File: src/rtl/wlan_scrambler.sv
// ---------------------------------------------------------------------------
// wlan_scrambler
//
// Frame-based 802.11a transmit scrambler. It sits between the SERVICE/PSDU
// bit source and the convolutional encoder. Each data bit is XORed with the
// x^7 + x^4 + 1 sequence, starting from a per-frame seed. After the data bits,
// TAIL_BITS zero bits are appended. The tail bits bypass the scrambler so that
// the encoder is flushed back to its zero state.
//
// Parameters:
//   LEN_W         width of the frame bit-length field
//   TAIL_BITS     number of zero tail bits appended after the data
//   DEFAULT_SEED  LFSR seed used when the supplied seed is zero
//
// Ports:
//   clk         rising-edge clock
//   reset       synchronous, active-high reset
//   start       one-cycle pulse; loads seed and len_bits, begins a frame
//   seed        initial LFSR state, sampled only with start
//   len_bits    number of data bits to scramble in this frame
//   din         serial data bit
//   din_valid   din is valid this cycle (consumed only while running)
//   dout        scrambled data bit or zero tail bit (registered)
//   dout_valid  dout is valid this cycle (registered)
//   busy        high while the frame is in progress
//   done        one-cycle pulse after the last tail bit
// ---------------------------------------------------------------------------
module wlan_scrambler #(
    parameter int         LEN_W        = 16,
    parameter int         TAIL_BITS    = 6,
    parameter logic [6:0] DEFAULT_SEED = 7'b1011101
) (
    input  logic             clk,
    input  logic             reset,
    input  logic             start,
    input  logic [6:0]       seed,
    input  logic [LEN_W-1:0] len_bits,
    input  logic             din,
    input  logic             din_valid,
    output logic             dout,
    output logic             dout_valid,
    output logic             busy,
    output logic             done
);

    localparam logic [1:0] ST_IDLE = 2'd0;
    localparam logic [1:0] ST_RUN  = 2'd1;
    localparam logic [1:0] ST_TAIL = 2'd2;
    localparam logic [1:0] ST_DONE = 2'd3;

    localparam logic [2:0]       TAIL_LAST = 3'(TAIL_BITS - 1);
    localparam logic [LEN_W-1:0] CNT_ONE   = LEN_W'(1);

    logic [1:0]       state;
    logic [1:0]       state_next;
    logic [6:0]       lfsr;
    logic [LEN_W-1:0] cnt;
    logic [2:0]       tail_cnt;
    logic             fb;

    // The feedback bit doubles as the keystream bit for the current data bit.
    assign fb = lfsr[6] ^ lfsr[3];

    // Next-state logic. In RUN the exit test uses <= 1 rather than == 1, so a
    // counter that is somehow zero while running still drains into the tail
    // instead of wrapping.
    always_comb begin
        state_next = state;
        case (state)
            ST_IDLE: begin
                if (start) begin
                    state_next = (len_bits == '0) ? ST_TAIL : ST_RUN;
                end
            end
            ST_RUN: begin
                if (din_valid && (cnt <= CNT_ONE)) begin
                    state_next = ST_TAIL;
                end
            end
            ST_TAIL: begin
                if (tail_cnt == TAIL_LAST) begin
                    state_next = ST_DONE;
                end
            end
            ST_DONE: begin
                state_next = ST_IDLE;
            end
            default: begin
                state_next = ST_IDLE;
            end
        endcase
    end

    // Datapath and registered outputs. Every output is recomputed on each
    // edge, so a stall cycle or an idle cycle drops dout_valid without any
    // extra bookkeeping. busy follows the next state, which makes it rise on
    // the first cycle after start and fall on the same cycle that done
    // pulses.
    always_ff @(posedge clk) begin
        if (reset) begin
            state      <= ST_IDLE;
            lfsr       <= DEFAULT_SEED;
            cnt        <= '0;
            tail_cnt   <= '0;
            dout       <= 1'b0;
            dout_valid <= 1'b0;
            busy       <= 1'b0;
            done       <= 1'b0;
        end else begin
            state      <= state_next;
            busy       <= (state_next != ST_IDLE);
            dout       <= 1'b0;
            dout_valid <= 1'b0;
            done       <= 1'b0;
            case (state)
                ST_IDLE: begin
                    if (start) begin
                        // An all-zero seed would lock the LFSR at zero.
                        lfsr     <= (seed == '0) ? DEFAULT_SEED : seed;
                        cnt      <= len_bits;
                        tail_cnt <= '0;
                    end
                end
                ST_RUN: begin
                    if (din_valid) begin
                        dout       <= din ^ fb;
                        dout_valid <= 1'b1;
                        lfsr       <= {lfsr[5:0], fb};
                        if (cnt != '0) begin
                            cnt <= cnt - CNT_ONE;
                        end
                    end
                end
                ST_TAIL: begin
                    dout_valid <= 1'b1;
                    tail_cnt   <= tail_cnt + 3'd1;
                end
                ST_DONE: begin
                    done     <= 1'b1;
                    tail_cnt <= '0;
                end
                default: begin
                end
            endcase
        end
    end

endmodule

File: config.mk
export PLATFORM = ihp-sg13g2
export DESIGN_NAME = wlan_scrambler
export DESIGN_NICKNAME = d
export VERILOG_FILES = /design/src/rtl/wlan_scrambler.sv
export SDC_FILE = /design/constraint.sdc
export NUM_CORES = 1
export LEC_CHECK = 0
export BUFFER_PORTS_ARGS = -buffer_cell sg13g2_buf_2
export CAP_MARGIN = 20
export CORE_ASPECT_RATIO = 0.7
export CORE_MARGIN = 24
export CORE_UTILIZATION = 39
export CTS_CLUSTER_DIAMETER = 150
export DETAILED_ROUTE_END_ITERATION = 10
export PLACE_DENSITY = 0.63
export REMOVE_ABC_BUFFERS = 1
export SETUP_SLACK_MARGIN = 0.4
export SLEW_MARGIN = 10
export SYNTH_ARGS = -nofsm -noshare
export SYNTH_HDL_FRONTEND = slang
export SYNTH_SLANG_ARGS = --single-unit
File: constraint.sdc
create_clock -name clk -period 2.2 [get_ports clk]
set_input_delay 0.55 -clock clk [delete_from_list [all_inputs] [get_ports clk]]
set_output_delay 0.55 -clock clk [all_outputs]
set_load 0.1 [all_outputs]
# Yosys cells after proc, flatten, opt, wreduce, memory -nomap -nowiden
# Cells that the tools add are included.
# classes
bitwise_logic,4
n_mux,18
n_reduce_logical,12
order_cmp,1
n_eq_ne,7
n_addsub,2
# op_table
cell,count
$mux 16,3
$pmux 16 s2,1
$mux 7,3
$le 16x1->1 const B,1
$logic_not 16->1,1
$reduce_bool 16->1,1
$sub 16x1->16 const B,1
$pmux 7 s2,1
$pmux 3 s3,1
$mux 2,4
$pmux 2 s4,1
$logic_not 7->1,1
$ne 2x2->1 const B,3
$eq 2x2->1 const B,2
$reduce_and 4->1,1
$reduce_bool 2->1,2
$add 3x1->3 const B,1
$eq 3x3->1 const B,1
$mux 3,1
$reduce_and 3->1,1
$reduce_bool 3->1,1
$reduce_or 3->1,1
$eq 2x1->1 const B,1
$logic_not 2->1,1
6 further kinds,9
# totals
output_inout_bits,4
inputBits,28
register_bits,32

# Longest topological paths before layout
# Gate-level depths: netlist of run 1.
# depth
word_depth,5
depth_mapped,7
ltp_nobuf,5

# Least setup slack after synthesis of run 1
# OpenSTA, ideal clock, no wires.
# synth_path
path_type,input to register
from,input port start
to,register cnt[2]
required_time_ns,2.075
arrival_ns,1.183
cell_stages,5
slack_ns,0.893
path_buffers,0
cell_sequence,mux2_1 > nand2_2 > nor4_2 > mux2_1 > a21oi_2
# synth_via
elab_chain_len,2
# synth_rtl
item,line_no,rtl
from (decl),35,"input logic start,"
$ne 2x2->1 (no line),--,
$reduce_and 4->1 (no line),--,
to (signal assigned),120,cnt <= len_bits;
to (signal assigned),130,cnt <= cnt - CNT_ONE;
to (decl),57,logic [LEN_W-1:0] cnt;
# Every way passes these cells.
# A chain may end at the register's enable or synchronous reset.

# Worst setup path in the final report of run 1
# layout_path
from,register state[0]
to,register lfsr[0]
# layout_via
elab_chain_len,3
word_cells_on_any_way,7
cone_classes,3 x eq/ne; 1 x mux; 3 x reduce/logical
# layout_rtl
item,line_no,rtl
from (decl),54,logic [1:0] state;
from (signal assigned),110,state <= state_next;
$eq 2x1->1 or $logic_not 2->1 (tied branches),115,case (state)
$ne 2x2->1 (no line) or $reduce_bool 2->1 (tied branches),--,
$reduce_and 3->1 (no line),--,
to (signal assigned),119,lfsr <= (seed == '0) ? DEFAULT_SEED : seed;
to (signal assigned),128,"lfsr <= {lfsr[5:0], fb};"
to (decl),56,logic [6:0] lfsr;
# Several ways; a longest one is shown, not always the timed one.

==> results of run 1 <==
[layer usage]
metal,up-vias,track usage,part of all wire
Metal4,0,0.000440,0.013
Metal2,927,0.116,0.44
Metal3,25,0.111,0.54
Metal5,-,0,0
Metal1,1032,-,-
[how the worst max path moves through the flow]
stage | startpoint | end | slack, ns | cells after the start
after floorplan | start | cnt[2]$_SDFFE_PP0P_ | 0.75 | 5
after global placement | start | lfsr[0]$_SDFFE_PP1P_ | 0.52 | 9
after detailed placement | start | lfsr[2]$_SDFFE_PP1P_ | 0.48 | 9
after CTS | state[0]$_SDFF_PP0_ | lfsr[0]$_SDFFE_PP1P_ | 0.62 | 7
after global routing | state[0]$_SDFF_PP0_ | lfsr[0]$_SDFFE_PP1P_ | 0.44 | 7
final | state[0]$_SDFF_PP0_ | lfsr[0]$_SDFFE_PP1P_ | 0.59 | 7
[layout make-up]
type	instances	area, µm²	area share
inverters	15	81.6	0.0190
multi-input cells	187	1890	0.440
tie cells	32	232	0.0541
flip-flops and latches	32	1570	0.365
clock buffers	9	131	0.0304
repair buffers	46	390	0.0909
[cells in the final DEF, fill, tap and decap left out, types with 3 or more instances in the layout]
master and n:
nor2_1 26, nand3b_1 3, buf_2 31, nand2_1 18
tiehi 32, a21o_1 5, nor2b_1 4, buf_1 15
nand3_1 7, nand4_1 8, buf_4 9, inv_1 15
a22oi_1 9, o21ai_1 11, nor3_1 11, nand2b_1 11
and2_1 8, a221oi_1 9, a21oi_1 23, dfrbpq_1 32
nor4_2 4, nor4_1 10
[power by group]
group,switching [mW],internal [mW],total (mW)
Combinational,0.178,0.102,0.279
Clock,0.140,0.149,0.290
Sequential,0.0339,0.840,0.874
Total,0.352,1.09,1.44
[flip-flops by register name, indices dropped and copies added, names as in the netlist]
name and count:
busy 1, cnt 16, done 1, dout 1, dout_valid 1, lfsr 7
state 2, tail_cnt 3
[worst max-delay path, cell delays in order, from the launching register on]
cell	delay, ns
dfrbpq_1	0.23
buf_1	0.15
nor2b_1	0.38
buf_1	0.26
buf_1	0.19
a221oi_1	0.12
a21oi_1	0.10
nand2b_1	0.06
[cell usage after synthesis]
cell type | number | area share
xnor2_1 | 2 | 0.0079
buf_2 | 4 | 0.0099
a21oi_2 | 1 | 0.0039
tiehi | 1 | 0.0020
nand4_1 | 8 | 0.024
a21oi_1 | 23 | 0.057
or2_1 | 1 | 0.0025
dfrbpq_1 | 32 | 0.43
and4_1 | 1 | 0.0039
buf_8 | 1 | 0.0064
buf_4 | 2 | 0.0079
or3_1 | 2 | 0.0069
nand2_1 | 18 | 0.036
nor2_1 | 26 | 0.051
nor2b_1 | 4 | 0.0099
or4_1 | 2 | 0.0079
and3_1 | 2 | 0.0069
xor2_1 | 2 | 0.0079
a22oi_1 | 9 | 0.027
and2_1 | 8 | 0.020
o21ai_1 | 11 | 0.027
a21o_1 | 5 | 0.017
nor3_2 | 2 | 0.0089
nand3b_1 | 3 | 0.010
buf_1 | 6 | 0.012
nor4_1 | 10 | 0.030
nor4_2 | 4 | 0.024
mux2_1 | 2 | 0.0099
nand3_1 | 7 | 0.017
nor3_1 | 11 | 0.027
nor2_2 | 1 | 0.0030
nand2b_1 | 11 | 0.027
inv_1 | 15 | 0.022
a221oi_1 | 9 | 0.036
nand2_2 | 2 | 0.0059
[per-stage QoR]
| stage | util | total power, mW | hold slack, ns |
|---|---|---|---|
| after floorplan | - | 1.06 | 0.283 |
| after global placement | 0.476 | 1.15 | 0.300 |
| after detailed placement | 0.476 | 1.15 | 0.297 |
| after CTS | 0.491 | 1.44 | 0.310 |
| after global routing | 0.491 | 1.51 | 0.317 |
| final | 0.491 | 1.44 | 0.307 |
[kinds of logic after synthesis]
kind of cell	Yosys count	synth area share
AO/OA/AOI/OAI	58	0.167
XOR/XNOR	4	0.0158
buffers and inverters	28	0.0582
flip-flops	32	0.426
multiplexers	2	0.00986
other	1	0.00197
AND/OR/NAND/NOR	123	0.321
==> results.py, run 1 <==
metrics = {
    "outcome": {
        "status": "complete, no violations",
    },
    "power": {
        "pwr_density_cell_mw_per_mm2": 336,
        "max-vdd-ir-drop_mv": 5.26,
        "p_leak_nw": 289,
    },
    "worst_setup_path": {
        "crit_required_ns": 2.32,
        "r2r_slack_ns": 0.59,
        "crit_fanout": 8,
        "r2r-end": "lfsr[0]$_SDFFE_PP1P_",
        "start_kind": "flip-flop",
        "reg2regPathDepth": 7,
        "r2r_start": "state[0]$_SDFF_PP0_",
        "path_class": "flip-flop to flip-flop",
        "end_kind": "flip-flop",
        "critical_path_arrival_ns": 1.73,
    },
    "synthesis": {
        "ys_ff_latch": 32,
        "synth.distinct_cells": 35,
        "synth_cells": 248,
        "syn_area_mm2": 0.00368,
        "avgSynthCellArea_um2": 14.8,
        "yosysWarnings": 1,
        "yosysSeqAreaShare": 0.426,
    },
    "placed_design": {
        "dpl.hpwl_mm": 6.63,
        "place_ws_ns": 0.475,
        "portBuffers": 31,
        "place.gp.congestion": 0.491,
        "dpl.cell_count": 312,
        "place_area_mm2": 0.00416,
    },
    "layout": {
        "area_growth_pct": 16.7,
        "design_area_mm2": 0.00429,
        "nets": 351,
        "drive_gt1_frac": 0.156,
        "final_cells": 321,
        "num_antenna_cells": 0,
        "fillers": 548,
    },
    "routing": {
        "route.final.wire_length_mm": 8.39,
        "viasPerCell": 6.18,
        "wl_metal3_mm": 4.55,
        "metal2_length_mm": 3.73,
        "vias": 1984,
        "antenna_left": 0,
        "wl_per_cell_um": 26.1,
        "drtPass1Iterations": 4,
        "wl_metal4_um": 111,
        "drt_iter0_markers": 73,
        "route.detailed.drc": 0,
    },
    "hold_path": {
        "worstHoldPathType": "flip-flop to flip-flop",
        "hold_end": "lfsr[5]$_SDFFE_PP0P_",
        "hold_depth": 2,
        "hp-start": "lfsr[5]$_SDFFE_PP0P_",
    },
    "global_route": {
        "grt-ovfl-total": 0,
        "track_usage": 0.0569,
        "grt_max_degree": 9,
        "grt_pass1_wl_mm": 13.2,
        "grt_pass1_vias": 2105,
        "antenna_found_initial": 0,
    },
    "cts": {
        "cts.sinks": 32,
        "numCtsBuffers": 9,
        "clock_latency_ns": 0.23,
        "cts_tree": "built",
        "h-tree-depth": 3,
        "cts_root_buf": "buf_4",
        "cts.clk_slew.worst_paths_ns": 0.04,
        "postCtsHoldBufs": 0,
        "post-cts-setup-buffer-count": 0,
        "cts_resized": 0,
        "clock_path_buffers": 2,
    },
    "sta": {
        "setup_ws_ns": 0.587,
        "tightest_slew_ns": 0.404,
        "clock_skew_ns": 0.00340,
        "setup_tns_ns": 0,
        "max_freq_ghz": 0.620,
        "post-route-period-util": 0.733,
        "drv_fanout": 0,
        "report.final.setup_viol": 0,
        "rsz0062_at_grt": "false",
        "slew_headroom": 0.839,
        "min_period_ns": 1.61,
        "finalHoldViolations": 0,
        "drv_slew": 0,
    },
    "floorplan": {
        "num_rows": 20,
        "die_height_um": 129,
        "die-area_mm2": 0.0212,
        "tap_cells": 0,
        "ioPinCount": 32,
        "die_w_um": 164,
        "core_area_mm2": 0.00875,
        "start_util": 0.421,
    },
    "job": {
        "cap_violations": 0,
    },
}
Power figures use the tool's default switching activity.
==> inputs of run 2 (changes only) <==
==> constraint.sdc (replaced) <==
create_clock -name clk -period 1.63 [get_ports clk]
set_input_delay 0.4075 -clock clk [delete_from_list [all_inputs] [get_ports clk]]
set_output_delay 0.4075 -clock clk [all_outputs]
set_load 0.1 [all_outputs]
==> results.py, run 2 (synthesized netlist as in run 1, its figures left out) <==
metrics = {
    "outcome": {
        "status": "complete, no violations",
    },
    "cts": {
        "postCtsHoldBufs": 0,
        "cts_tree": "built",
        "clock_path_buffers": 2,
        "h-tree-depth": 3,
        "cts.clk_slew.worst_paths_ns": 0.04,
        "clock_latency_ns": 0.23,
        "numCtsBuffers": 9,
        "cts.sinks": 32,
        "cts_root_buf": "buf_4",
    },
    "worst_setup_path": {
        "critical_path_arrival_ns": 1.30,
        "path_class": "flip-flop to flip-flop",
        "max_stage_delay_ns": 0.28,
        "reg2regPathDepth": 5,
        "crit_chain": "nor3_2 > and3_1 > nand4_1 > nand3_1 > a21oi_1",
        "start_kind": "flip-flop",
        "crit_required_ns": 1.73,
        "end_kind": "flip-flop",
        "worst_path_max_delay_cell": "and3_1",
        "crit_fanout": 6,
    },
    "sta": {
        "worst_hold_slack_ns": 0.309,
        "slew_headroom": 0.892,
        "max_freq_ghz": 0.833,
        "post-route-period-util": 0.736,
        "drv_slew": 0,
        "tightest_slew_ns": 0.270,
        "min_period_ns": 1.20,
        "setup_tns_ns": 0,
        "finalHoldViolations": 0,
        "clock_skew_ns": 0.00448,
        "drv_fanout": 0,
        "report.final.setup_viol": 0,
        "rsz0062_at_grt": "false",
    },
    "floorplan": {
        "ioPinCount": 32,
        "tap_cells": 0,
        "num_rows": 20,
        "core_area_mm2": 0.00875,
        "start_util": 0.421,
        "die_height_um": 129,
        "die_w_um": 164,
        "die-area_mm2": 0.0212,
    },
    "power": {
        "p_clk_frac": 0.194,
        "p_comb_frac": 0.216,
        "p_leak_nw": 279,
        "p_seq_frac": 0.589,
        "pwr_density_cell_mw_per_mm2": 443,
        "p_int_mw": 1.51,
        "p_sw_frac": 0.249,
        "max-vdd-ir-drop_mv": 4.00,
        "power_switching_uw": 500,
    },
    "layout": {
        "layout_common_cells": "37 x buf_2, 32 x tiehi, 28 x dfrbpq_1",
        "final_cells": 339,
        "layout.cells.most_common": "buf_2",
        "num_antenna_cells": 0,
        "drive_gt1_frac": 0.215,
        "area_growth_pct": 23.1,
        "fillers": 532,
        "final_util": 0.518,
        "largest_register": "cnt",
        "largest_reg_flops": 16,
        "reg_top3": "cnt x16, lfsr x7, tail_cnt x3",
        "nets": 369,
    },
    "hold_path": {
        "worstHoldPathType": "flip-flop to flip-flop",
        "hold_depth": 2,
    },
    "placed_design": {
        "dpl.cell_count": 317,
        "place.gp.congestion": 0.500,
        "dpl.hpwl_mm": 6.69,
        "portBuffers": 31,
    },
    "global_route": {
        "antenna_found_initial": 0,
        "grt_pass1_wl_mm": 13.0,
        "track_usage": 0.0566,
        "grt_pass1_vias": 2103,
        "grt_max_degree": 9,
        "grt-ovfl-total": 0,
    },
    "routing": {
        "drtPass1Iterations": 6,
        "route.detailed.drc": 0,
        "vias": 2084,
        "wl_per_cell_um": 26.1,
        "antenna_left": 0,
        "viasPerCell": 6.15,
        "drt_iter0_markers": 73,
        "route.final.wire_length_mm": 8.86,
    },
    "job": {
        "cap_violations": 0,
    },
}
## run 2: cell types whose count changed in the layout (fill, tap and decap cells not counted), sizes merged
| cell | delta |
|---|---|
| buf | +18 |
## run 2: path summary, 6_finish.rpt
path                   startpoint                    to  slack [ns]
min          lfsr[1]$_SDFFE_PP0P_  lfsr[1]$_SDFFE_PP0P_        0.31
min reg2reg  lfsr[1]$_SDFFE_PP0P_  lfsr[1]$_SDFFE_PP0P_        0.31
max           cnt[2]$_SDFFE_PP0P_  cnt[15]$_SDFFE_PP0P_        0.43
max reg2reg   cnt[2]$_SDFFE_PP0P_  cnt[15]$_SDFFE_PP0P_        0.43
## run 2: per-layer routing
metal,global-route usage,up-vias,wire length (µm)
Metal1,-,1068,-
Metal4,0,0,276
Metal3,0.112,62,4700
Metal2,0.114,954,3880
Metal5,0,-,0
## run 2: what timing repair did
item,in CTS,in global routing
setup buffers,4,9
setup endpoints to repair,6,23
pin swaps,1,6
gates resized for setup,0,18
## run 2: cell type report
type                       count  area (µm²)  share of cell area
inverter                      15        83.5              0.0184
tie                           32         232              0.0513
sequential                    32        1570               0.348
multi-input combinational    187        1970               0.435
clock buffer                   9         131              0.0288
timing repair buffer          64         539               0.119
## run 2: power groups by stage
stage / clock (mW) / sequential (mW) / combinational (mW)
2_1_floorplan: 0 / 1.19 / 0.235
3_3_place_gp: 0 / 1.19 / 0.373
3_5_place_dp: 0 / 1.19 / 0.371
4_1_cts: 0.405 / 1.18 / 0.384
5_1_grt: 0.438 / 1.19 / 0.470
6_report: 0.390 / 1.18 / 0.434
## run 2: worst max-delay path, delay by kind of cell, from the launching register on
family / cells / cell delay, ns
AND/OR/NAND/NOR: 4 / 0.77
flip-flops: 1 / 0.22
AO/OA/AOI/OAI: 1 / 0.08
## run 2: metrics by stage
stage | cell area (µm²) | power, mW | worst slack, ns
after floorplan | 3770 | 1.43 | 0.272
final | 4530 | 2.01 | 0.430
after global routing | 4530 | 2.10 | 0.377
after global placement | 4210 | 1.56 | 0.225
after CTS | 4370 | 1.97 | 0.406
after detailed placement | 4210 | 1.56 | 0.210
==> inputs of run 3 (changes only) <==
--- a/config.mk
+++ b/config.mk
@@ -12,7 +12,7 @@
 export CORE_UTILIZATION = 39
 export CTS_CLUSTER_DIAMETER = 150
 export DETAILED_ROUTE_END_ITERATION = 10
-export PLACE_DENSITY = 0.63
+export PLACE_DENSITY = 0.66
 export REMOVE_ABC_BUFFERS = 1
 export SETUP_SLACK_MARGIN = 0.4
 export SLEW_MARGIN = 10
==> constraint.sdc (replaced) <==
create_clock -name clk -period 1.1 [get_ports clk]
set_input_delay 0.275 -clock clk [delete_from_list [all_inputs] [get_ports clk]]
set_output_delay 0.275 -clock clk [all_outputs]
set_load 0.1 [all_outputs]
==> results.py, run 3 (synthesized netlist as in run 1, its figures left out) <==
metrics = {
    "routing": {
        "viasPerCell": 5.57,
        "route.final.wire_length_mm": 9.37,
        "wl_per_cell_um": 23.4,
        "drtPass1Iterations": 4,
        "drt_iter0_markers": 95,
        "antenna_left": 0,
        "vias": 2234,
        "route.detailed.drc": 0,
    },
    "floorplan": {
        "start_util": 0.421,
        "core_area_mm2": 0.00875,
        "die_height_um": 129,
        "ioPinCount": 32,
        "tap_cells": 0,
        "num_rows": 20,
        "die-area_mm2": 0.0212,
        "die_w_um": 164,
    },
    "global_route": {
        "grt_pass1_wl_mm": 14.5,
        "track_usage": 0.0618,
        "grt_max_degree": 9,
        "grt_busiest_layer": "Metal2",
        "antenna_found_initial": 0,
        "grt_pass1_vias": 2376,
        "gr-usage-metal2": 0.136,
        "grt-ovfl-total": 0,
        "metal4_usage": 0,
        "grt_use_metal3": 0.114,
    },
    "worst_setup_path": {
        "start_kind": "flip-flop",
        "critical_path_arrival_ns": 1.31,
        "crit_fanout": 5,
        "crit_required_ns": 1.20,
        "end_kind": "flip-flop",
        "path_class": "flip-flop to flip-flop",
    },
    "sta": {
        "clock_skew_ns": 0.00420,
        "max_freq_ghz": 0.830,
        "setup_tns_ns": -0.855,
        "min_period_ns": 1.21,
        "post-route-period-util": 1.10,
        "setup_ws_ns": -0.105,
        "rsz0062_at_grt": "true",
        "worst_hold_slack_ns": 0.287,
        "tightest_slew_ns": 0.238,
        "drv_fanout": 0,
        "slew_headroom": 0.905,
        "report.final.setup_viol": 14,
        "drv_slew": 0,
        "finalHoldViolations": 0,
    },
    "cts": {
        "h-tree-depth": 3,
        "clock_path_buffers": 2,
        "postCtsHoldBufs": 0,
        "clock_latency_ns": 0.23,
        "numCtsBuffers": 9,
        "cts.clk_slew.worst_paths_ns": 0.04,
        "cts.sinks": 32,
        "cts_tree": "built",
        "cts_root_buf": "buf_4",
    },
    "job": {
        "cap_violations": 0,
    },
    "placed_design": {
        "place_area_mm2": 0.00469,
        "dpl.hpwl_mm": 7.31,
        "dpl.cell_count": 377,
        "portBuffers": 31,
        "place.gp.congestion": 0.512,
    },
    "layout": {
        "reg_top3": "cnt x16, lfsr x7, tail_cnt x3",
        "final_util": 0.623,
        "layout.cells.most_common": "buf_1",
        "fillers": 491,
        "multiInputGateArea_mm2": 0.00206,
        "nets": 431,
        "drive_gt1_frac": 0.289,
        "num_antenna_cells": 0,
        "final_cells": 401,
        "layout_common_cells": "65 x buf_1, 41 x buf_2, 32 x tiehi",
        "largest_reg_flops": 16,
        "layout.area.seq_mm2": 0.00158,
        "design_area_mm2": 0.00545,
        "largest_register": "cnt",
        "area_growth_pct": 48.2,
    },
    "power": {
        "p_comb_frac": 0.285,
        "p_int_mw": 2.43,
        "pwr_density_cell_mw_per_mm2": 591,
        "power_switching_uw": 796,
        "p_sw_frac": 0.247,
        "p_seq_frac": 0.536,
        "p_clk_frac": 0.178,
        "p_leak_nw": 236,
        "max-vdd-ir-drop_mv": 4.83,
    },
    "outcome": {
        "status": "complete, but fails checks",
        "violations": "setup timing",
    },
    "hold_path": {
        "worstHoldPathType": "input pin to flip-flop",
    },
}
run 3: changes by cell type in the layout (fill, tap and decap cells not counted), moves of 3 or more:
cell | before | now
a21oi_1 | 22 | 14
a21oi_2 | 2 | 10
buf_1 | 26 | 65
buf_16 | 0 | 4
buf_2 | 37 | 41
buf_4 | 10 | 13
buf_8 | 0 | 12
nor2_1 | 25 | 22
nor2_2 | 2 | 5
nor3_1 | 11 | 8
nor3_2 | 2 | 5
run 3: per-stage QoR:
stage | power [mW] | setup WS, ns
floorplan | 2.11 | -0.258
global placement | 2.43 | -0.0880
detailed placement | 2.44 | -0.115
CTS | 3.17 | -0.0172
global route | 3.38 | -0.163
finish | 3.22 | -0.105
run 3: timing repair:
item	in CTS	in global routing
setup buffers	9	6
resized for setup	54	25
pin swaps	31	10
setup endpoints to repair	35	35
cloned	0	0
run 3: critical path: stages (launching register included):
cell and delay (ns):
dfrbpq_2 0.19, nor3_2 0.18, nand3_1 0.15, buf_4 0.13, buf_8 0.08, nor2_2 0.06
buf_1 0.09, buf_2 0.08, o21ai_1 0.06, a21oi_1 0.07
run 3: layer usage:
metal / routed length [µm] / share of wire / vias to the layer above
Metal5: 0 / 0 / -
Metal4: 183 / 0.020 / 0
Metal3: 4650 / 0.50 / 34
Metal2: 4540 / 0.48 / 1001
Metal1: - / - / 1199
run 3: power groups by stage:
stage	combinational (mW)	sequential [mW]	clock [mW]
detailed placement	0.705	1.74	0
CTS	0.843	1.73	0.597
floorplan	0.348	1.76	0
global route	0.996	1.73	0.648
global placement	0.692	1.73	0
finish	0.920	1.73	0.574
run 3: worst paths after layout:
path                        start  slack (ns)  depth (start not counted)              endpoint
max           cnt[7]$_SDFFE_PP0P_       -0.11                          9   cnt[4]$_SDFFE_PP0P_
min                   len_bits[7]        0.29                          3   cnt[7]$_SDFFE_PP0P_
max reg2reg   cnt[7]$_SDFFE_PP0P_       -0.11                          9   cnt[4]$_SDFFE_PP0P_
min reg2reg  lfsr[5]$_SDFFE_PP0P_        0.30                          2  lfsr[5]$_SDFFE_PP0P_
run 3: layout make-up:
type | count | share of cell area
Multi-Input combinational cell | 187 | 0.378
Inverter | 15 | 0.0153
Clock buffer | 9 | 0.0240
Sequential cell | 32 | 0.290
Timing Repair Buffer | 126 | 0.251
Tie cell | 32 | 0.0426
